This design was run with a modified .lib file in place of the original IHP SG13G2 PDK's. Gate delays, capacitances and power were changed (see the excerpt below), so these are not the results of the original IHP SG13G2. The PDK's .lef, .gds and wire RC files are unchanged.

==> src/rtl/ram_pkg.sv <==
// ram_pkg: shared widths, halt marker and core id type for the 4-core RAM write path
package ram_pkg;
    localparam int ADDR_W = 16;
    localparam int DATA_W = 16;
    localparam int NCORE = 4;
    localparam logic [15:0] HALT_WORD = 16'hFFFF;
    typedef logic [1:0] core_id_t;
endpackage

==> src/rtl/rr_arbiter4.sv <==
// rr_arbiter4: picks the first requester at or after ptr, wrapping mod 4
module rr_arbiter4
    import ram_pkg::*;
(
    input  logic [3:0] req,
    input  core_id_t   ptr,
    output logic       gnt_valid,
    output core_id_t   gnt_id
);
    logic [3:0] rot;
    core_id_t   off;
    // rot[k] is the request of core (ptr + k) mod 4
    assign rot = 4'({req, req} >> ptr);
    assign off = rot[0] ? 2'd0 : rot[1] ? 2'd1 : rot[2] ? 2'd2 : 2'd3;
    assign gnt_valid = |req;
    assign gnt_id = ptr + off;
endmodule

==> src/rtl/ram_write_arbiter_4core.sv <==
// ram_write_arbiter_4core: one-entry store buffer per core, serialised round-robin onto one
// registered RAM write port, with sticky per-core detection of the halt word
module ram_write_arbiter_4core
    import ram_pkg::*;
#(
    parameter int ADDR_W = ram_pkg::ADDR_W,
    parameter int DATA_W = ram_pkg::DATA_W,
    parameter logic [DATA_W-1:0] HALT_WORD = ram_pkg::HALT_WORD
) (
    input  logic                    clk,
    input  logic                    rst_n,
    input  logic                    clear,
    input  logic [NCORE-1:0]        in_valid,
    input  logic [NCORE*ADDR_W-1:0] in_addr,
    input  logic [NCORE*DATA_W-1:0] in_data,
    output logic [NCORE-1:0]        in_ready,
    output logic                    mem_we,
    output logic [ADDR_W-1:0]       mem_addr,
    output logic [DATA_W-1:0]       mem_wdata,
    output core_id_t                mem_src,
    input  logic                    mem_ready,
    output logic [NCORE-1:0]        halt_seen
);
    logic [NCORE-1:0]  full;
    logic [ADDR_W-1:0] buf_addr [NCORE];
    logic [DATA_W-1:0] buf_data [NCORE];
    core_id_t          rr_ptr;
    core_id_t          gnt_id;
    logic              gnt_valid;
    logic              load;

    rr_arbiter4 u_arb (.req(full), .ptr(rr_ptr), .gnt_valid(gnt_valid), .gnt_id(gnt_id));

    assign load = ~mem_we | mem_ready;
    assign in_ready = ~full;

    // payload needs no reset: it is only read while its full bit is set
    always_ff @(posedge clk) begin
        for (int i = 0; i < NCORE; i++)
            if (in_valid[i] && in_ready[i]) begin
                buf_addr[i] <= in_addr[i*ADDR_W +: ADDR_W];
                buf_data[i] <= in_data[i*DATA_W +: DATA_W];
            end
    end

    always_ff @(posedge clk or negedge rst_n) begin
        if (!rst_n) begin
            full <= '0;
            rr_ptr <= '0;
            mem_we <= 1'b0;
            mem_addr <= '0;
            mem_wdata <= '0;
            mem_src <= '0;
            halt_seen <= '0;
        end else if (clear) begin
            full <= '0;
            rr_ptr <= '0;
            mem_we <= 1'b0;
            mem_addr <= '0;
            mem_wdata <= '0;
            mem_src <= '0;
            halt_seen <= '0;
        end else begin
            for (int i = 0; i < NCORE; i++)
                if (in_valid[i] && !full[i]) full[i] <= 1'b1;
            if (load) begin
                mem_we <= gnt_valid;
                if (gnt_valid) begin
                    mem_addr <= buf_addr[gnt_id];
                    mem_wdata <= buf_data[gnt_id];
                    mem_src <= gnt_id;
                    full[gnt_id] <= 1'b0;
                    rr_ptr <= gnt_id + 2'd1;
                    if (buf_data[gnt_id] == HALT_WORD) halt_seen[gnt_id] <= 1'b1;
                end
            end
        end
    end
endmodule

==> config.mk <==
export PLATFORM = ihp-sg13g2
export DESIGN_NAME = ram_write_arbiter_4core
export DESIGN_NICKNAME = d
export VERILOG_FILES = /design/src/rtl/ram_pkg.sv /design/src/rtl/rr_arbiter4.sv /design/src/rtl/ram_write_arbiter_4core.sv
export SDC_FILE = /design/constraint.sdc
export NUM_CORES = 1
export LEC_CHECK = 0
export BUFFER_PORTS_ARGS = -buffer_cell sg13g2_buf_2
export CAP_MARGIN = 20
export CORE_MARGIN = 22
export CORE_UTILIZATION = 50
export CTS_BUF_LIST = sg13g2_buf_8
export CTS_CLUSTER_SIZE = 5
export DETAILED_ROUTE_END_ITERATION = 10
export LIB_FILES = /design/modified/sg13g2_stdcell_typ_1p20V_25C.lib
export PLACE_DENSITY = 0.76
export SYNTH_ARGS = -nofsm -noshare
export SYNTH_HDL_FRONTEND = slang
export SYNTH_HIERARCHICAL = 1
export SYNTH_SLANG_ARGS = --single-unit
==> constraint.sdc <==
create_clock -name clk -period 1.7 [get_ports clk]
set_input_delay 0.34 -clock clk [delete_from_list [all_inputs] [get_ports clk]]
set_output_delay 0.34 -clock clk [all_outputs]
set_load 0.01 [all_outputs]
==> ihp-sg13g2_excerpts/config.mk <==
# From ihp-sg13g2/config.mk (excerpt)
# The design's config.mk overrides what is set with ?=.
export DONT_USE_CELLS += \
sg13g2_lgcp_1 \
sg13g2_sighold \
sg13g2_slgcp_1 \
sg13g2_dfrbp_2
export MIN_ROUTING_LAYER    ?= Metal2
export MAX_ROUTING_LAYER    ?= Metal5
==> ihp-sg13g2_excerpts/tech.lef <==
# From ihp-sg13g2/lef/sg13g2_tech.lef (excerpt)
LAYER Metal1
  TYPE ROUTING ;
  DIRECTION HORIZONTAL ;
  PITCH 0.42 ;
  WIDTH 0.16 ;
END Metal1
LAYER Metal2
  TYPE ROUTING ;
  DIRECTION VERTICAL ;
  PITCH 0.48 ;
  WIDTH 0.20 ;
END Metal2
LAYER Metal3
  TYPE ROUTING ;
  DIRECTION HORIZONTAL ;
  PITCH 0.42 ;
  WIDTH 0.20 ;
END Metal3
LAYER Metal4
  TYPE ROUTING ;
  DIRECTION VERTICAL ;
  PITCH 0.48 ;
  WIDTH 0.20 ;
END Metal4
LAYER Metal5
  TYPE ROUTING ;
  DIRECTION HORIZONTAL ;
  PITCH 0.42 ;
  WIDTH 0.20 ;
END Metal5
# From ihp-sg13g2/lef/sg13g2_stdcell.lef (excerpt)
SITE CoreSite
  CLASS CORE ;
  SIZE 0.48 BY 3.78 ;
END CoreSite
==> ihp-sg13g2_excerpts/setRC.tcl <==
# From ihp-sg13g2/setRC.tcl (excerpt)
# kohm/um and pF/um, for estimates until the routed wires are extracted.
set_layer_rc -layer Metal2 -resistance 2.53519E-03 -capacitance 1.69121E-04
set_layer_rc -layer Metal3 -resistance 1.54329E-03 -capacitance 1.82832E-04
set_layer_rc -layer Metal4 -resistance 6.31424E-04 -capacitance 1.66454E-04
set_layer_rc -layer Metal5 -resistance 6.84051E-04 -capacitance 8.57431E-05
set_wire_rc -signal -resistance 2.07259E-03 -capacitance 1.73072E-04
set_wire_rc -clock -resistance 2.48603E-03 -capacitance 1.44812E-04
==> ihp-sg13g2_excerpts/modified/cells.lib <==
/* Modified .lib (not the original IHP SG13G2 values) */
/* An excerpt, not the whole library; the values are the modified ones that the flow read. It holds,
   for a selection of cell families, the type with the most instances after synthesis of run 1. Some
   cells of the worst setup path after synthesis of run 1 are included. Some of that path's arcs
   have their delay table, with only the index points near the path's slews and loads. Of an arc's
   conditions, only those that set its delay on the path are kept. The other tables are samples, cut
   to their first index points. Everything else is left out. */
/* /design/modified/sg13g2_stdcell_typ_1p20V_25C.lib (modified) */
library (sg13g2_stdcell_typ_1p20V_25C) {
  delay_model : table_lookup;
  capacitive_load_unit (1,pf);
  leakage_power_unit : "1pW";
  time_unit : "1ns";
  voltage_unit : "1V";
  nom_voltage : 1.2;
  power_lut_template (POWER_7x7ds1) {
    variable_1 : input_transition_time;
    variable_2 : total_output_net_capacitance;
  }
  lu_table_template (TIMING_DELAY_7x7ds1) {
    variable_1 : input_net_transition;
    variable_2 : total_output_net_capacitance;
  }
  power_lut_template (passive_POWER_7x1ds1) {
    variable_1 : input_transition_time;
  }
  cell (sg13g2_a21oi_1) {
    area : 9.072;
    cell_leakage_power : 95.0159;
    pin (Y) {
      direction : "output";
      function : "!((A1*A2)+B1)";
    }
    pin (A1) {
      direction : "input";
      capacitance : 0.00316462;
    }
    pin (A2) {
      direction : "input";
      capacitance : 0.00320196;
    }
    pin (B1) {
      direction : "input";
      capacitance : 0.0030222;
    }
  }
  cell (sg13g2_a221oi_1) {
    area : 14.5152;
    pin (Y) {
      direction : "output";
      function : "!((A1*A2)+(B1*B2)+C1)";
      timing () {
        related_pin : "A2";
        timing_sense : negative_unate;
        timing_type : combinational;
        when : "(A1 * B1 * !B2 * !C1)";
        cell_rise (TIMING_DELAY_7x7ds1) {
          index_1 ("0.0186, 0.0966");
          index_2 ("0.001, 0.0234");
          values ( \
            "0.0984554, 0.264172", \
            "0.123577, 0.290336" \
          );
        }
      }
    }
    pin (A1) {
      direction : "input";
      capacitance : 0.00311488;
    }
    pin (A2) {
      direction : "input";
      capacitance : 0.00315259;
    }
    pin (B1) {
      direction : "input";
      capacitance : 0.00307076;
    }
    pin (B2) {
      direction : "input";
      capacitance : 0.00317162;
    }
    pin (C1) {
      direction : "input";
      capacitance : 0.0029987;
    }
  }
  cell (sg13g2_and2_1) {
    area : 9.072;
    cell_leakage_power : 184.397;
    pin (X) {
      direction : "output";
      function : "(A*B)";
      timing () {
        related_pin : "A";
        timing_sense : positive_unate;
        timing_type : combinational;
        cell_rise (TIMING_DELAY_7x7ds1) {
          index_1 ("0.0186, 0.0966");
          index_2 ("0.001, 0.0234, 0.039");
          values ( \
            "0.0636456, 0.129679, 0.171634", \
            "0.0945477, 0.161515, 0.203397" \
          );
        }
      }
    }
    pin (A) {
      direction : "input";
      capacitance : 0.00264426;
    }
    pin (B) {
      direction : "input";
      capacitance : 0.00263756;
    }
  }
  cell (sg13g2_buf_2) {
    area : 9.072;
    cell_leakage_power : 214.223;
    pin (X) {
      direction : "output";
      function : "A";
    }
    pin (A) {
      direction : "input";
      capacitance : 0.00243591;
    }
  }
  cell (sg13g2_buf_8) {
    area : 23.5872;
    pin (X) {
      direction : "output";
      function : "A";
      timing () {
        related_pin : "A";
        timing_sense : positive_unate;
        timing_type : combinational;
        cell_rise (TIMING_DELAY_7x7ds1) {
          index_1 ("0.0186, 0.0966, 0.174");
          index_2 ("0.001, 0.1872");
          values ( \
            "0.0687206, 0.158315", \
            "0.115225, 0.206265", \
            "0.145479, 0.238935" \
          );
        }
      }
    }
    pin (A) {
      direction : "input";
      capacitance : 0.00796618;
    }
  }
  cell (sg13g2_dfrbpq_1) {
    area : 48.9888;
    cell_leakage_power : 490.095;
    pin (Q) {
      direction : "output";
      function : "IQ";
      timing () {
        related_pin : "CLK";
        timing_sense : non_unate;
        timing_type : rising_edge;
        cell_rise (TIMING_DELAY_7x7ds1) {
          index_1 ("0.0186, 0.0966, 0.174");
          index_2 ("0.001, 0.0234");
          values ( \
            "0.186011, 0.263652", \
            "0.230721, 0.309045", \
            "0.261267, 0.339448" \
          );
        }
      }
    }
    pin (CLK) {
      direction : "input";
      capacitance : 0.00207726;
      internal_power () {
        rise_power (passive_POWER_7x1ds1) {
          index_1 ("0.0186, 0.0966, 0.174");
          values ( \
            "0.0123724, 0.0119398, 0.0119693" \
          );
        }
      }
    }
    pin (D) {
      direction : "input";
      capacitance : 0.00106471;
    }
    pin (RESET_B) {
      direction : "input";
      capacitance : 0.00381499;
    }
    ff (IQ,IQN) {
      clear : "RESET_B'";
      clocked_on : "CLK";
      next_state : "D";
    }
  }
  cell (sg13g2_inv_1) {
    area : 5.4432;
    cell_leakage_power : 51.6626;
    pin (Y) {
      direction : "output";
      function : "!(A)";
      timing () {
        related_pin : "A";
        timing_sense : negative_unate;
        timing_type : combinational;
        cell_rise (TIMING_DELAY_7x7ds1) {
          index_1 ("0.0186, 0.0966, 0.174");
          index_2 ("0.001, 0.0234");
          values ( \
            "0.0197421, 0.081501", \
            "0.0382401, 0.122284", \
            "0.0474809, 0.154589" \
          );
        }
      }
    }
    pin (A) {
      direction : "input";
      capacitance : 0.00200722;
    }
  }
  cell (sg13g2_mux2_1) {
    area : 18.144;
    cell_leakage_power : 258.656;
    pin (X) {
      direction : "output";
      function : "(!S*A0)+(S*A1)";
      internal_power () {
        related_pin : "S";
        rise_power (POWER_7x7ds1) {
          index_1 ("0.0186, 0.0966, 0.174");
          index_2 ("0.001, 0.0234, 0.039");
          values ( \
            "0.00880447, 0.00917365, 0.00920032", \
            "0.00871587, 0.00906633, 0.00912298", \
            "0.0086856, 0.00896739, 0.00902714" \
          );
        }
      }
    }
    pin (A0) {
      direction : "input";
      capacitance : 0.00278055;
    }
    pin (A1) {
      direction : "input";
      capacitance : 0.00288461;
    }
    pin (S) {
      direction : "input";
      capacitance : 0.00505031;
    }
  }
  cell (sg13g2_mux4_1) {
    area : 38.1024;
    pin (X) {
      direction : "output";
      function : "(A0*(!S0*!S1))+(A1*(S0*!S1))+(A2*(!S0*S1))+(A3*(S0*S1))";
      timing () {
        related_pin : "S1";
        timing_sense : positive_unate;
        timing_type : combinational;
        when : "(!A1 * A3 * S0)";
        cell_rise (TIMING_DELAY_7x7ds1) {
          index_1 ("0.0186, 0.0966, 0.174");
          index_2 ("0.001, 0.0234");
          values ( \
            "0.0686268, 0.145365", \
            "0.099121, 0.175964", \
            "0.11877, 0.196723" \
          );
        }
      }
    }
    pin (A0) {
      direction : "input";
      capacitance : 0.0027824;
    }
    pin (A1) {
      direction : "input";
      capacitance : 0.00275974;
    }
    pin (A2) {
      direction : "input";
      capacitance : 0.00278105;
    }
    pin (A3) {
      direction : "input";
      capacitance : 0.00284281;
    }
    pin (S0) {
      direction : "input";
      capacitance : 0.00824878;
    }
    pin (S1) {
      direction : "input";
      capacitance : 0.00501805;
    }
  }
  cell (sg13g2_nand2_1) {
    area : 7.2576;
    cell_leakage_power : 85.3079;
    pin (Y) {
      direction : "output";
      function : "!(A*B)";
      internal_power () {
        related_pin : "B";
        rise_power (POWER_7x7ds1) {
          index_1 ("0.0186, 0.0966, 0.174");
          index_2 ("0.001, 0.0234");
          values ( \
            "0.0013427, 0.00144426", \
            "0.0012377, 0.00135056", \
            "0.00131778, 0.00130811" \
          );
        }
      }
    }
    pin (A) {
      direction : "input";
      capacitance : 0.00204901;
    }
    pin (B) {
      direction : "input";
      capacitance : 0.00211447;
    }
  }
  cell (sg13g2_nand2b_1) {
    area : 9.072;
    pin (Y) {
      direction : "output";
      function : "!(!A_N*B)";
      timing () {
        related_pin : "A_N";
        timing_sense : positive_unate;
        timing_type : combinational;
        cell_rise (TIMING_DELAY_7x7ds1) {
          index_1 ("0.0186, 0.0966");
          index_2 ("0.001, 0.0234");
          values ( \
            "0.067196, 0.151656", \
            "0.110219, 0.195416" \
          );
        }
      }
    }
    pin (A_N) {
      direction : "input";
      capacitance : 0.00159195;
    }
    pin (B) {
      direction : "input";
      capacitance : 0.00214801;
    }
  }
  cell (sg13g2_nor2b_1) {
    area : 9.072;
    cell_leakage_power : 122.443;
    pin (Y) {
      direction : "output";
      function : "!(A+!B_N)";
      timing () {
        related_pin : "A";
        timing_sense : negative_unate;
        timing_type : combinational;
        cell_rise (TIMING_DELAY_7x7ds1) {
          index_1 ("0.0186, 0.0966");
          index_2 ("0.001, 0.0234, 0.039");
          values ( \
            "0.0346156, 0.164726, 0.253091", \
            "0.057089, 0.199293, 0.28777" \
          );
        }
      }
    }
    pin (A) {
      direction : "input";
      capacitance : 0.00239725;
    }
    pin (B_N) {
      direction : "input";
      capacitance : 0.00185806;
    }
  }
  cell (sg13g2_o21ai_1) {
    area : 9.072;
    cell_leakage_power : 173.497;
    pin (Y) {
      direction : "output";
      function : "!((A1+A2)*B1)";
      timing () {
        related_pin : "A1";
        timing_sense : negative_unate;
        timing_type : combinational;
        cell_rise (TIMING_DELAY_7x7ds1) {
          index_1 ("0.0186, 0.0966");
          index_2 ("0.001, 0.0234");
          values ( \
            "0.0534732, 0.178902", \
            "0.0762786, 0.204826" \
          );
        }
      }
    }
    pin (A1) {
      direction : "input";
      capacitance : 0.00340527;
    }
    pin (A2) {
      direction : "input";
      capacitance : 0.00337401;
    }
    pin (B1) {
      direction : "input";
      capacitance : 0.00324173;
    }
  }
  cell (sg13g2_or3_1) {
    area : 12.7008;
    cell_leakage_power : 170.692;
    pin (X) {
      direction : "output";
      function : "(A+B+C)";
      timing () {
        related_pin : "B";
        timing_sense : positive_unate;
        timing_type : combinational;
        cell_fall (TIMING_DELAY_7x7ds1) {
          index_1 ("0.0186, 0.0966, 0.174");
          index_2 ("0.001, 0.0234");
          values ( \
            "0.126826, 0.201063", \
            "0.154709, 0.229212", \
            "0.175397, 0.251466" \
          );
        }
      }
    }
    pin (A) {
      direction : "input";
      capacitance : 0.00238669;
    }
    pin (B) {
      direction : "input";
      capacitance : 0.00232542;
    }
    pin (C) {
      direction : "input";
      capacitance : 0.00221083;
    }
  }
  cell (sg13g2_tiehi) {
    area : 7.2576;
    cell_leakage_power : 79.5506;
    pin (L_HI) {
      direction : "output";
      function : "1";
    }
  }
  cell (sg13g2_xnor2_1) {
    area : 14.5152;
    cell_leakage_power : 272.674;
    pin (Y) {
      direction : "output";
      function : "!(A^B)";
      timing () {
        related_pin : "A";
        timing_sense : non_unate;
        timing_type : combinational;
        cell_rise (TIMING_DELAY_7x7ds1) {
          index_1 ("0.0186, 0.0966, 0.174");
          index_2 ("0.001, 0.0234");
          values ( \
            "0.0538521, 0.184551", \
            "0.0811184, 0.216397", \
            "0.0980567, 0.243903" \
          );
        }
      }
    }
    pin (A) {
      direction : "input";
      capacitance : 0.00511583;
    }
    pin (B) {
      direction : "input";
      capacitance : 0.00463036;
    }
  }
}
# results with the modified .lib
After elaboration in Yosys (flattened, before gate mapping):

Memories as Yosys holds them, arrays and structs flattened.
Index checks and enable logic that the tools add are counted.

* logic and storage cells: 82
* flip-flop bits (word level): 45
* bits in writable memories: 128
* bits of input ports: 136
* memories kept: 2
* output and inout port bits: 43

Memory list
* buf_addr: depth 4, width 16, rd ports 1, clocked after memory_dff 0, wr ports 4, RTL line ram_write_arbiter_4core.sv:25 `logic [ADDR_W-1:0] buf_addr [NCORE];`
* buf_data: depth 4, width 16, rd ports 1, clocked after memory_dff 0, wr ports 4, RTL line ram_write_arbiter_4core.sv:26 `logic [DATA_W-1:0] buf_data [NCORE];`

* add/sub/neg operators: 2
* reduce and logical (&&, ||, !) cells: 19
* shifts and indexed selects: 1
* equality and inequality tests: 1
* magnitude comparators: 2
* multiplexer cells: 42
* bitwise operators: 6

Operators by type and width (count)
* 16-bit two-way mux: 6
* 4-bit two-way mux: 7
* 1-bit two-way mux: 20
* 16-bit == test (second input constant): 1
* 2-bit two-way mux: 8
* 1-bit logical AND: 9
* 4-bit NOT: 2
* 8-bit by 2-bit >> shifter with 3-bit output: 1
* 2-bit nonzero test: 3
* 4-bit bitwise AND: 1
* 1-bit logical NOT: 4
* 4-bit OR: 1
* 4-bit OR reduction: 1
* 2-bit by 3-bit less-than comparator with 1-bit output (second input constant): 1
* 3-bit AND reduction: 1
* 2-bit by 1-bit adder with 2-bit output (second input constant): 1
* 2-bit adder: 1
* 1-bit demux with 2-bit select: 1
* 2-bit by 1-bit greater-or-equal comparator with 1-bit output (second input constant): 1
* 2-bit AND reduction: 1
* 1-bit NOT: 1
* 1-bit OR: 1

Depth between registers and ports, before layout:

Gate-level depths: netlist of run 1.

* depth after elaboration: 14
* depth in mapped cells: 9

Hierarchy:

The synthesis of run 1 kept the hierarchy.

Modules (own cells, without submodules)
* ram_write_arbiter_4core: times used 1, area each 13711.4 µm², sequential area each 8475.1 µm², cells an instance 525
* rr_arbiter4: times used 1, area each 152.4 µm², sequential area each 0.0 µm², cells an instance 14

Worst setup path before layout of run 1:

Ideal clock, no wire load.

* kind: register -> register
* from: reg full[3]
* to: reg halt_seen[2]
* cell stages (with the launch flop): 10
* period minus slack after synthesis: 1515 ps
* data required time: 1552 ps
* slack: 185 ps
* buffers on the path: 2
* arrival: 1368 ps
* path through: dfrbpq_1 > nand2b_1 > nand2_1 > a221oi_1 > buf_8 > buf_8 > mux4_1 > nand4_1 > or3_1 > o21ai_1

* word-level cells in the longest chain between the ends: 14
* elaborated cells on any way between the ends: 21

Ends and longest elaborated chain
* from (decl): RTL line ram_write_arbiter_4core.sv:24 `logic [NCORE-1:0] full;`
* from (signal assigned): RTL line ram_write_arbiter_4core.sv:48 `full <= '0;`
* from (signal assigned): RTL line ram_write_arbiter_4core.sv:56 `full <= '0;`
* from (signal, indexed assignment): RTL line ram_write_arbiter_4core.sv:72 `full[gnt_id] <= 1'b0;`
* 8-bit by 2-bit >> shifter with 3-bit output *: RTL line rr_arbiter4.sv:13 `assign rot = 4'({req, req} >> ptr);`
* 1-bit two-way mux: RTL line rr_arbiter4.sv:14 `assign off = rot[0] ? 2'd0 : rot[1] ? 2'd1 : rot[2] ? 2'd2 : 2'd3;`
* 2-bit two-way mux: RTL line rr_arbiter4.sv:14
* 2-bit two-way mux *: RTL line rr_arbiter4.sv:14
* 2-bit adder *: RTL line rr_arbiter4.sv:16 `assign gnt_id = ptr + off;`
* net gnt_id[1]: RTL line ram_write_arbiter_4core.sv:28 `core_id_t gnt_id;`
* 2-bit by 3-bit less-than comparator with 1-bit output (implied by the code) or 2-bit by 1-bit greater-or-equal comparator with 1-bit output (tied branches): RTL line ram_write_arbiter_4core.sv:74 `if (buf_data[gnt_id] == HALT_WORD) halt_seen[gnt_id] <= 1'b1;`
* 1-bit logical AND (implied by the code): RTL line ram_write_arbiter_4core.sv:74
* 1-bit two-way mux (implied by the code): RTL line ram_write_arbiter_4core.sv:74
* 1-bit demux with 2-bit select: RTL line ram_write_arbiter_4core.sv:74
* 4-bit OR (no source line)
* 4-bit two-way mux: RTL line ram_write_arbiter_4core.sv:74
* 4-bit two-way mux: RTL line ram_write_arbiter_4core.sv:68 `if (gnt_valid) begin`
* 4-bit two-way mux: RTL line ram_write_arbiter_4core.sv:66 `if (load) begin`
* 4-bit two-way mux: RTL line ram_write_arbiter_4core.sv:55 `end else if (clear) begin`
* to (signal assigned): RTL line ram_write_arbiter_4core.sv:54 `halt_seen <= '0;`
* to (signal assigned): RTL line ram_write_arbiter_4core.sv:62 `halt_seen <= '0;`
* to (signal, indexed assignment): RTL line ram_write_arbiter_4core.sv:74
* to (decl): RTL line ram_write_arbiter_4core.sv:22 `output logic [NCORE-1:0] halt_seen`

Mark *: on every way through the listed nets, which the timed path passes. The rest lies on a longest branch. The select of a mux whose other input is x is not followed.
A chain may end at the register's enable or synchronous reset.

Worst setup path after layout of run 1:

Same ends and word-level chain as after synthesis.

The excerpt's cells in the synthesized netlist of run 1:

Instances and area
* dfrbpq_1: count 173, total area 8475.1 µm²
* mux2_1: count 128, total area 2322.4 µm²
* nand2_1: count 75, total area 544.3 µm²
* a21oi_1: count 41, total area 372.0 µm²
* mux4_1: count 32, total area 1219.3 µm²
* buf_2: count 19, total area 172.4 µm²
* o21ai_1: count 10, total area 90.7 µm²
* nor2b_1: count 6, total area 54.4 µm²
* inv_1: count 5, total area 27.2 µm²
* buf_8: count 4, total area 94.3 µm²
* nand2b_1: count 4, total area 36.3 µm²
* a221oi_1: count 2, total area 29.0 µm²
* or3_1: count 2, total area 25.4 µm²
* and2_1: count 2, total area 18.1 µm²
* xnor2_1: count 1, total area 14.5 µm²
* tiehi: count 1, total area 7.3 µm²
* types not in the excerpt (14): count 34, total area 361.1 µm²
* total: count 539, total area 13863.8 µm²

Slew, load and delay along the worst setup path after synthesis of run 1:

Ideal clock, no wire load.

* kind: register -> register
* clock arrival at the launching flip-flop: 0.0000 ns

Arc by arc
* dfrbpq_1: pins CLK->Q, edges rise->rise, input transition 0.0000 ns, fanout 8, output load 0.0176 pF, cell delay 0.2327 ns
* nand2b_1: pins A_N->Y, edges rise->rise, input transition 0.0961 ns, fanout 2, output load 0.0054 pF, cell delay 0.1269 ns
* nand2_1: pins B->Y, edges rise->fall, input transition 0.0630 ns, fanout 1, output load 0.0031 pF, cell delay 0.0754 ns
* a221oi_1: pins A2->Y, edges fall->rise, input transition 0.0655 ns, fanout 1, output load 0.0081 pF, cell delay 0.1663 ns
* buf_8: pins A->X, edges rise->rise, input transition 0.1419 ns, fanout 10, output load 0.0871 pF, cell delay 0.1757 ns
* buf_8: pins A->X, edges rise->rise, input transition 0.0738 ns, fanout 10, output load 0.0424 pF, cell delay 0.1217 ns
* mux4_1: pins S1->X, edges rise->rise, input transition 0.0450 ns, fanout 2, output load 0.0044 pF, cell delay 0.0906 ns
* nand4_1: pins B->Y, edges rise->fall, input transition 0.0391 ns, fanout 2, output load 0.0046 pF, cell delay 0.1377 ns
* or3_1: pins B->X, edges fall->fall, input transition 0.1170 ns, fanout 2, output load 0.0066 pF, cell delay 0.1790 ns
* o21ai_1: pins A1->Y, edges fall->rise, input transition 0.0455 ns, fanout 1, output load 0.0011 pF, cell delay 0.0617 ns

* arrival: 1.3676 ns
* data required time: 1.5523 ns
* slack: 0.1847 ns

# results with the modified .lib
==> flow_summary_export.csv, run 1 <==
group,metric,value,unit
min_path,worst_hold_path_type,"in -> reg",
floorplanning,dieWidth,210.5,um
floorplanning,ios,179,
detailed_routing,ant_nets,0,
timing,hold_violations,0,
timing,rsz0062_at_grt,"yes",
floorplanning,die-area,44320,sq um
yosys,ys_ff_latch,173,
floorplanning,coreArea,26990,sq um
timing,clock_skew,7.619,ps
worst_setup_path,reg2reg_depth,9,
timing,fanout_violations,1,
final_layout,fin_nets,1073,
final_layout,seq_area,8481,sq um
yosys,synth_area,13860,sq um
power_and_ir_drop,p_leak,876.6,nW
power_and_ir_drop,power_frac_comb,0.280,
global_route,antenna_found_initial,0,
timing,finalSetupTns,-290.9,ps
final_layout,drive_gt1_frac,0.2838,
worst_setup_path,worstPathArrival,2010,ps
detailed_routing,routedWlPerCell,32.90,um
worst_setup_path,crit_required,1930,ps
power_and_ir_drop,p_sw,3.322,mW
detailed_routing,route.detailed.drc,0,
floorplanning,rows,43,
detailed_routing,first_pass_iters,4,
timing,fmax,561.5,MHz
job,cap_violations,0,
worst_setup_path,regToRegSetupSlack,-80,ps
cts,holdBufCountCts,0,
timing,fin_crit_sh,1.048,
power_and_ir_drop,seqPwrFrac,0.528,
min_path,hold_depth,2,
detailed_routing,vias,5299,
global_route,grt_pass1_vias,5877,
yosys,ys_types,30,
floorplanning,initial_core_util,0.5136,
floorplanning,die_height,210.5,um
placed_design,dpl.hpwl,24940,um
worst_setup_path,start_kind,"flop",
timing,relSlewSlack,0.8700,
yosys,ys_seq_area_frac,0.6113,
outcome,violations,"fanout limit, setup timing",
final_layout,fin_area,18060,sq um
cts,cts.clk_slew.worst_paths,30,ps
yosys,syn_area_per_cell,25.72,sq um
worst_setup_path,critical_path_class,"reg -> reg",
cts,cts_root_buffer,"buf_8",
worst_setup_path,crit_fanout,6,
timing,setup_ws,-80.99,ps
placed_design,placed_area,16630,sq um
cts,cts_tree,"built",
detailed_routing,routed_wirelength,31190,um
final_layout,multiInputGateArea,4932,sq um
placed_design,io_buffers,178,
cts,htree_levels,5,
cts,clkSinkCount,173,
power_and_ir_drop,p_sw_frac,0.2099,
detailed_routing,avgViaCountPerCell,5.590,
floorplanning,nWellTaps,0,
global_route,grt_pass1_wl,45860,um
final_layout,antennaDiodeCount,0,
power_and_ir_drop,internal_power,12.50,mW
yosys,synth_cells,539,
outcome,status,"finished, violations left",
placed_design,routabilityCongestion,0.5801,
timing,min_period,1781,ps
global_route,overflow,0,
worst_setup_path,timing.rr.end,"halt_seen[2]",
timing,worst_pin_slew,326.0,ps
worst_setup_path,crit_path_end_kind,"flop",
power_and_ir_drop,power.density,876.1,nW/um^2
cts,clkLatencyLatePin,380,ps
timing,setup_viol,6,
timing,final_max_slew_viol_count,0,
timing,holdWs,162.4,ps
final_layout,area_growth,30.28,%
power_and_ir_drop,ir_drop,13.72,mV
cts,numCtsBuffers,49,
yosys,yosysWarnings,4,
cts,cts_buffer_depth,3,
final_layout,fillers,1247,
worst_setup_path,timing.rr.start,"full[3]",
min_path,min_to,"buf_data[0][14]",
global_route,grt_max_degree,17,
detailed_routing,drt-initial-drc-count,215,
yosys,synth_flop_cell,"dfrbpq_1",
global_route,grtUsageTotal,0.09373,
power_and_ir_drop,clkPwrFrac,0.192,
min_path,min_from,"in_data[14]",
## final cells by class
class / instances / area share
inverters: 6 / 0.002109
flip-flops and latches: 173 / 0.4695
multi-input cells: 321 / 0.2730
clock inverters: 13 / 0.003918
tie cells: 128 / 0.05143
repair buffers: 258 / 0.1360
clock buffers: 49 / 0.06399
## cells by family (layout without fill, tap and decap cells)
| kind of cell | count (synthesis) | in the layout | synth area share |
|---|---|---|---|
| AO/OA/AOI/OAI | 53 | 53 | 0.03547 |
| XOR/XNOR | 1 | 1 | 0.001047 |
| multiplexers | 160 | 160 | 0.2555 |
| buffers and inverters | 44 | 326 | 0.03311 |
| flip-flops | 173 | 173 | 0.6113 |
| AND/OR/NAND/NOR | 107 | 107 | 0.06308 |
| other | 1 | 128 | 0.0005235 |
## synth_stat cells (2+ instances only)
master,instances,share of area
mux2_1,128,0.17
nand4_1,3,0.0024
a221oi_1,2,0.0021
or3_1,2,0.0018
nor2_1,2,0.0010
buf_1,13,0.0068
nand3_1,4,0.0026
nor2b_1,6,0.0039
nand2_1,75,0.039
mux4_1,32,0.088
a21oi_1,41,0.027
nand2b_1,4,0.0026
and2_1,2,0.0013
inv_1,5,0.0020
buf_2,19,0.012
dfrbpq_1,173,0.61
o21ai_1,10,0.0065
nor3_1,3,0.0020
buf_8,4,0.0068
## what timing repair did
item / 4_1_cts / 5_1_grt
pin swaps: 10 / 2
cloned: 0 / 0
endpoints found under the setup margin: 22 / 19
resized for setup: 13 / 5
setup buffers: 7 / 0
## through the flow
stage	instances	power, mW	util	setup slack [ps]
after floorplan	666	11.30	-	184.7
after CTS	948	15.85	0.6679	-54.50
after detailed placement	879	12.52	0.6161	-374.3
after global placement	878	12.37	0.6158	-8.478
final	948	15.83	0.6691	-80.99
after global routing	948	16.46	0.6691	-185.0
## critical path, stage by stage, from the launching register on
cell and delay [ps]:
dfrbpq_2 240, nand2b_2 150, nand2_2 60, a221oi_1 240, buf_1 180, buf_8 120
mux4_1 170, and4_2 220, nand3_1 160, o21ai_1 90
## sequential cells by signal, indices dropped and copies added (netlist names)
register / count
mem_src: 2
full: 4
rr_ptr: 2
halt_seen: 4
buf_data: 64
mem_we: 1
mem_wdata: 16
mem_addr: 16
buf_addr: 64
## cell usage in the layout (no fill, tap or decap)
cell	netlist	layout
nand4_1	3	3
inv_4	1	1
buf_2	19	195
o21ai_1	10	10
nor2_1	2	2
nand3_1	4	4
inv_1	5	18
buf_4	1	4
and3_1	1	1
nor3_1	3	3
nand2_1	75	74
nor2b_2	1	1
tiehi	1	128
dfrbpq_1	173	170
and2_1	2	2
nand3b_1	1	1
a221oi_1	2	2
nand2_2	0	1
nand2b_1	4	3
buf_16	1	1
xnor2_1	1	1
or4_2	1	1
buf_1	13	48
mux2_1	128	128
and4_2	1	1
mux4_1	32	32
a21oi_1	41	41
or3_1	2	2
nor2b_1	6	6
nand2b_2	1	2
dfrbpq_2	0	3
buf_8	4	59
## how the worst max path moves through the flow
| stage | startpoint | to | slack (ps) | cells after the start |
|---|---|---|---|---|
| after global placement | full[3] | halt_seen[2] | -8 | 9 |
| after global routing | full[3] | halt_seen[3] | -190 | 9 |
| after floorplan | full[3] | halt_seen[2] | 180 | 9 |
| after detailed placement | rr_ptr[1] | mem_addr[10] | -370 | 9 |
| final | full[3] | halt_seen[2] | -80 | 9 |
| after CTS | full[3] | halt_seen[2] | -50 | 9 |
## power groups by stage
stage	logic, mW	registers, mW	clock network (mW)
6_report	4.43	8.35	3.05
5_1_grt	4.75	8.44	3.27
4_1_cts	4.41	8.36	3.08
3_5_place_dp	4.11	8.41	0
3_3_place_gp	3.99	8.38	0
2_1_floorplan	3.04	8.26	0
## metal layers
| layer | GRT usage | routed length (um) | share of wire | vias up |
|---|---|---|---|---|
| Metal5 | 0 | 0 | 0 | - |
| Metal4 | 0.001796 | 691 | 0.022 | 0 |
| Metal3 | 0.1416 | 13070 | 0.42 | 90 |
| Metal2 | 0.2431 | 17420 | 0.56 | 2414 |
| Metal1 | - | - | - | 2795 |
(Power assumes the default switching activity.)
==> run 2: changes to the inputs <==
- PLACE_DENSITY: 0.76 -> 0.79
- clock period: 1.7 -> 1.5 ns (I/O delays scaled with it)
# results with the modified .lib
==> flow_summary_export.csv, run 2 (synthesis gave the netlist of run 1 again) <==
group,metric,value,unit
outcome,status,"finished, violations left",
outcome,violations,"fanout limit, setup timing",
timing,finalSetupTns,-5407,ps
worst_setup_path,critical_path_class,"reg -> reg",
timing,hold_violations,0,
timing,fin_crit_sh,1.173,
cts,numCtsBuffers,49,
detailed_routing,dr_wl_metal4,546,um
placed_design,dpl.hpwl,24850,um
floorplanning,rows,43,
timing,relSlewSlack,0.8525,
cts,cts_buffer_depth,3,
placed_design,io_buffers,178,
worst_setup_path,start_kind,"flop",
detailed_routing,ant_nets,0,
power_and_ir_drop,power.total,18.96,mW
detailed_routing,metal3_length,13380,um
detailed_routing,wl_metal2,17770,um
timing,rsz0062_at_grt,"yes",
final_layout,drive_gt1_frac,0.3326,
floorplanning,die-area,44320,sq um
timing,holdWs,118.7,ps
placed_design,routabilityCongestion,0.5582,
final_layout,final_common_cell,"buf_2",
floorplanning,initial_core_util,0.5136,
global_route,grt_pass1_vias,5937,
detailed_routing,routed_wirelength,31700,um
global_route,grt_max_degree,17,
timing,fanout_violations,1,
cts,htree_levels,5,
final_layout,fin_nets,1096,
timing,min_period,1759,ps
floorplanning,dieWidth,210.5,um
cts,holdBufCountCts,0,
floorplanning,coreArea,26990,sq um
final_layout,postLayoutCoreUtil,0.6940,
worst_setup_path,path_buf_inv,6,
final_layout,area_growth,35.14,%
timing,setup_viol,30,
power_and_ir_drop,p_leak,846.3,nW
worst_setup_path,crit_fanout,8,
detailed_routing,routedWlPerCell,32.64,um
worst_setup_path,path_delay_family,"buffers and inverters",
worst_setup_path,cp_cell_sequence,"buf_2 -> nand2b_1 -> o21ai_1 -> a221oi_1 -> buf_2 -> buf_8 -> buf_16 -> buf_8 -> buf_16 -> mux4_1 -> nand2_2 -> a21oi_2",
worst_setup_path,crit_path_end_kind,"flop",
timing,worst_pin_slew,369.8,ps
timing,clock_skew,9.123,ps
final_layout,fillers,1154,
global_route,antenna_found_initial,0,
job,cap_violations,0,
floorplanning,nWellTaps,0,
floorplanning,die_height,210.5,um
power_and_ir_drop,ir_drop,16.81,mV
min_path,min_from,"in_addr[6]",
final_layout,layout_common_cells,"buf_2 (204), dfrbpq_1 (170), mux2_1 (128), tiehi (128), buf_8 (65)",
min_path,min_to,"buf_addr[0][6]",
floorplanning,ios,179,
detailed_routing,vias,5475,
timing,setup_ws,-259.2,ps
detailed_routing,avgViaCountPerCell,5.639,
cts,cts.clk_slew.worst_paths,40,ps
global_route,grtUsageTotal,0.09412,
power_and_ir_drop,power.density,1012,nW/um^2
detailed_routing,route.detailed.drc,0,
worst_setup_path,max_stage_delay,240,ps
worst_setup_path,slowest_stage,"dfrbpq_2",
detailed_routing,drt-initial-drc-count,222,
final_layout,antennaDiodeCount,0,
worst_setup_path,crit_required,1740,ps
cts,clkSinkCount,173,
worst_setup_path,timing.rr.end,"mem_addr[0]",
detailed_routing,first_pass_iters,4,
global_route,grt_pass1_wl,46200,um
worst_setup_path,regToRegSetupSlack,-260,ps
worst_setup_path,timing.rr.start,"full[3]",
global_route,overflow,0,
worst_setup_path,worstPathArrival,2000,ps
min_path,hold_depth,2,
cts,clkLatencyLatePin,390,ps
cts,cts_tree,"built",
timing,fmax,568.4,MHz
timing,final_max_slew_viol_count,0,
final_layout,reg.largest.list,"buf_addr (64), buf_data (64)",
worst_setup_path,reg2reg_depth,12,
min_path,worst_hold_path_type,"in -> reg",
cts,cts_root_buffer,"buf_8",
[run 2: cell types whose count changed in the layout (fill, tap and decap cells not counted), sizes merged]
cell	previous run	this run
buf	307	330
[run 2: how the worst max path moves through the flow]
| stage | slack (ps) | depth (start not counted) | startpoint | endpoint |
|---|---|---|---|---|
| floorplan | 3 | 9 | full[3] | halt_seen[2] |
| global placement | -160 | 8 | rr_ptr[1] | halt_seen[1] |
| detailed placement | -240 | 8 | rr_ptr[1] | halt_seen[1] |
| CTS | -180 | 9 | full[3] | halt_seen[0] |
| global route | -390 | 10 | full[3] | halt_seen[1] |
| finish | -260 | 12 | full[3] | mem_addr[0] |
[run 2: metrics by stage]
stage               instance area, sq um  cells  worst slack (ps)
floorplan                          14810    666             2.603
global placement                   16750    885            -164.2
global route                       18740    971            -393.2
finish                             18740    971            -259.2
detailed placement                 16750    885            -235.0
CTS                                18210    953            -181.1
[run 2: what timing repair did]
item / CTS / global route
setup buffers: 7 / 19
endpoints found under the setup margin: 25 / 44
gates resized for setup: 21 / 59
pin swaps: 9 / 14
[run 2: layer usage]
layer   vias up  share of wire  track usage
Metal1     2831              -            -
Metal2     2548           0.56       0.2487
Metal3       96           0.42       0.1401
Metal4        0          0.017            0
Metal5        -              0            0
[run 2: power breakdown]
group / switching (mW) / total (mW) / internal, mW
clock: 1.24 / 3.48 / 2.24
combinational: 2.30 / 6.00 / 3.71
sequential: 0.525 / 9.47 / 8.95
total: 4.07 / 19.0 / 14.9
[run 2: final cells by class]
| cell class | instances | area [sq um] | area share |
|---|---|---|---|
| repair buffers | 281 | 2983 | 0.1592 |
| inverters | 6 | 38.10 | 0.002034 |
| tie cells | 128 | 929.0 | 0.04958 |
| clock buffers | 49 | 1156 | 0.06169 |
| flip-flops and latches | 173 | 8481 | 0.4526 |
| multi-input cells | 321 | 5079 | 0.2711 |
| clock inverters | 13 | 70.76 | 0.003777 |
==> run 3: changes to the inputs <==
- TNS_END_PERCENT: not set -> 30
# results with the modified .lib
==> flow_summary_export.csv, run 3 (synthesis gave the netlist of run 1 again) <==
group,metric,value,unit
worst_setup_path,path_buf_inv,4,
floorplanning,initial_core_util,0.5136,
cts,cts_root_buffer,"buf_8",
final_layout,area_growth,32.86,%
detailed_routing,ant_nets,0,
cts,clkSinkCount,173,
worst_setup_path,max_stage_delay,240,ps
power_and_ir_drop,p_leak,860.8,nW
final_layout,multiInputGateArea,5002,sq um
cts,htree_levels,5,
detailed_routing,routedWlPerCell,32.74,um
worst_setup_path,crit_path_start,"full[3]",
timing,rsz0062_at_grt,"yes",
power_and_ir_drop,power.density,1002,nW/um^2
cts,numCtsBuffers,49,
detailed_routing,route.detailed.drc,0,
final_layout,drive_gt1_frac,0.3143,
timing,finalSetupTns,-4170,ps
detailed_routing,avgViaCountPerCell,5.675,
detailed_routing,drt-initial-drc-count,225,
placed_design,io_buffers,178,
timing,clock_skew,9.945,ps
cts,cts_tree,"built",
timing,holdWs,118.3,ps
worst_setup_path,timing.rr.start,"full[3]",
worst_setup_path,crit_path_end_kind,"flop",
global_route,overflow,0,
global_route,grtUsageTotal,0.09410,
floorplanning,die_height,210.5,um
detailed_routing,routed_wirelength,31460,um
outcome,violations,"fanout limit, setup timing",
timing,fin_crit_sh,1.171,
final_layout,fin_nets,1086,
min_path,worst_hold_path_type,"in -> reg",
global_route,grt_pass1_vias,5939,
global_route,grt_pass1_wl,46190,um
worst_setup_path,start_kind,"flop",
final_layout,reg.largest.list,"buf_addr (64), buf_data (64)",
worst_setup_path,crit_required,1740,ps
worst_setup_path,cp_cell_sequence,"buf_2 -> nand2b_1 -> o21ai_1 -> a221oi_1 -> buf_2 -> buf_8 -> buf_16 -> mux4_1 -> and4_2 -> nand3_1 -> o21ai_1",
floorplanning,dieWidth,210.5,um
cts,holdBufCountCts,0,
floorplanning,die-area,44320,sq um
worst_setup_path,worstPathArrival,1990,ps
min_path,min_from,"in_addr[6]",
timing,fmax,569.4,MHz
floorplanning,ios,179,
final_layout,final_common_cell,"buf_2",
timing,setup_ws,-256.1,ps
timing,fanout_violations,1,
final_layout,fillers,1191,
floorplanning,nWellTaps,0,
final_layout,layout_common_cells,"buf_2 (205), dfrbpq_1 (170), mux2_1 (128), tiehi (128), buf_8 (64)",
outcome,status,"finished, violations left",
placed_design,dpl.hpwl,24850,um
worst_setup_path,path_delay_family,"buffers and inverters",
floorplanning,rows,43,
timing,setup_viol,31,
placed_design,routabilityCongestion,0.5582,
worst_setup_path,critical_path_class,"reg -> reg",
timing,min_period,1756,ps
cts,cts_buffer_depth,3,
power_and_ir_drop,ir_drop,10.87,mV
worst_setup_path,slowest_stage,"dfrbpq_2",
cts,clkLatencyLatePin,390,ps
global_route,grt_max_degree,17,
job,cap_violations,0,
global_route,antenna_found_initial,0,
timing,worst_pin_slew,371.9,ps
floorplanning,coreArea,26990,sq um
final_layout,antennaDiodeCount,0,
timing,final_max_slew_viol_count,0,
final_layout,seq_area,8481,sq um
cts,cts.clk_slew.worst_paths,40,ps
detailed_routing,first_pass_iters,4,
timing,relSlewSlack,0.8517,
worst_setup_path,crit_fanout,8,
detailed_routing,vias,5454,
timing,hold_violations,0,
## run 3: cell count changes in the layout (fill, tap and decap cells not counted), sizes merged
cell | before | now
buf | 330 | 320
## run 3: cell type report
class / instances / area share
Sequential cell: 173 / 0.4604
Timing Repair Buffer: 271 / 0.1489
Clock buffer: 49 / 0.06275
Tie cell: 128 / 0.05043
Clock inverter: 13 / 0.003842
Inverter: 6 / 0.002069
Multi-Input combinational cell: 321 / 0.2716
## run 3: path summary, 6_finish.rpt
| kind | end | slack (ps) | cells past startpoint |
|---|---|---|---|
| worst max-delay path | halt_seen[0] | -260 | 11 |
| worst min-delay path | buf_addr[0][6] | 120 | 2 |
| worst max register to register | halt_seen[0] | -260 | 11 |
| worst min register to register | mem_wdata[6] | 340 | 2 |
| max in group asynchronous | mem_addr[10] | 890 | 2 |
| min in group asynchronous | mem_we | 350 | 2 |
## run 3: where the power goes
part	internal, mW	switching, mW
sequential	8.95	0.522
clock	2.24	1.25
combinational	3.33	2.16
## run 3: per-layer routing
metal   track usage  vias up  wire length (um)
Metal5            0        -                19
Metal4            0        4               538
Metal3       0.1401      103             13280
Metal2       0.2486     2541             17620
Metal1            -     2806                 -
## run 3: per-stage QoR
stage / cell area (sq um) / utilization / total power, mW / cells / worst slack (ps)
after floorplan: 14810 / - / 12.85 / 666 / 2.603
after global placement: 16750 / 0.6204 / 14.14 / 885 / -164.2
after detailed placement: 16750 / 0.6204 / 14.32 / 885 / -235.0
after CTS: 18210 / 0.6746 / 18.16 / 954 / -181.1
after global routing: 18420 / 0.6824 / 19.14 / 961 / -391.6
final: 18420 / 0.6824 / 18.45 / 961 / -256.1
## run 3: timing repair
item                       4_1_cts  5_1_grt
pin swaps                        9       11
resized for setup               19       31
setup endpoints to repair       25       44
setup buffers                    7        8
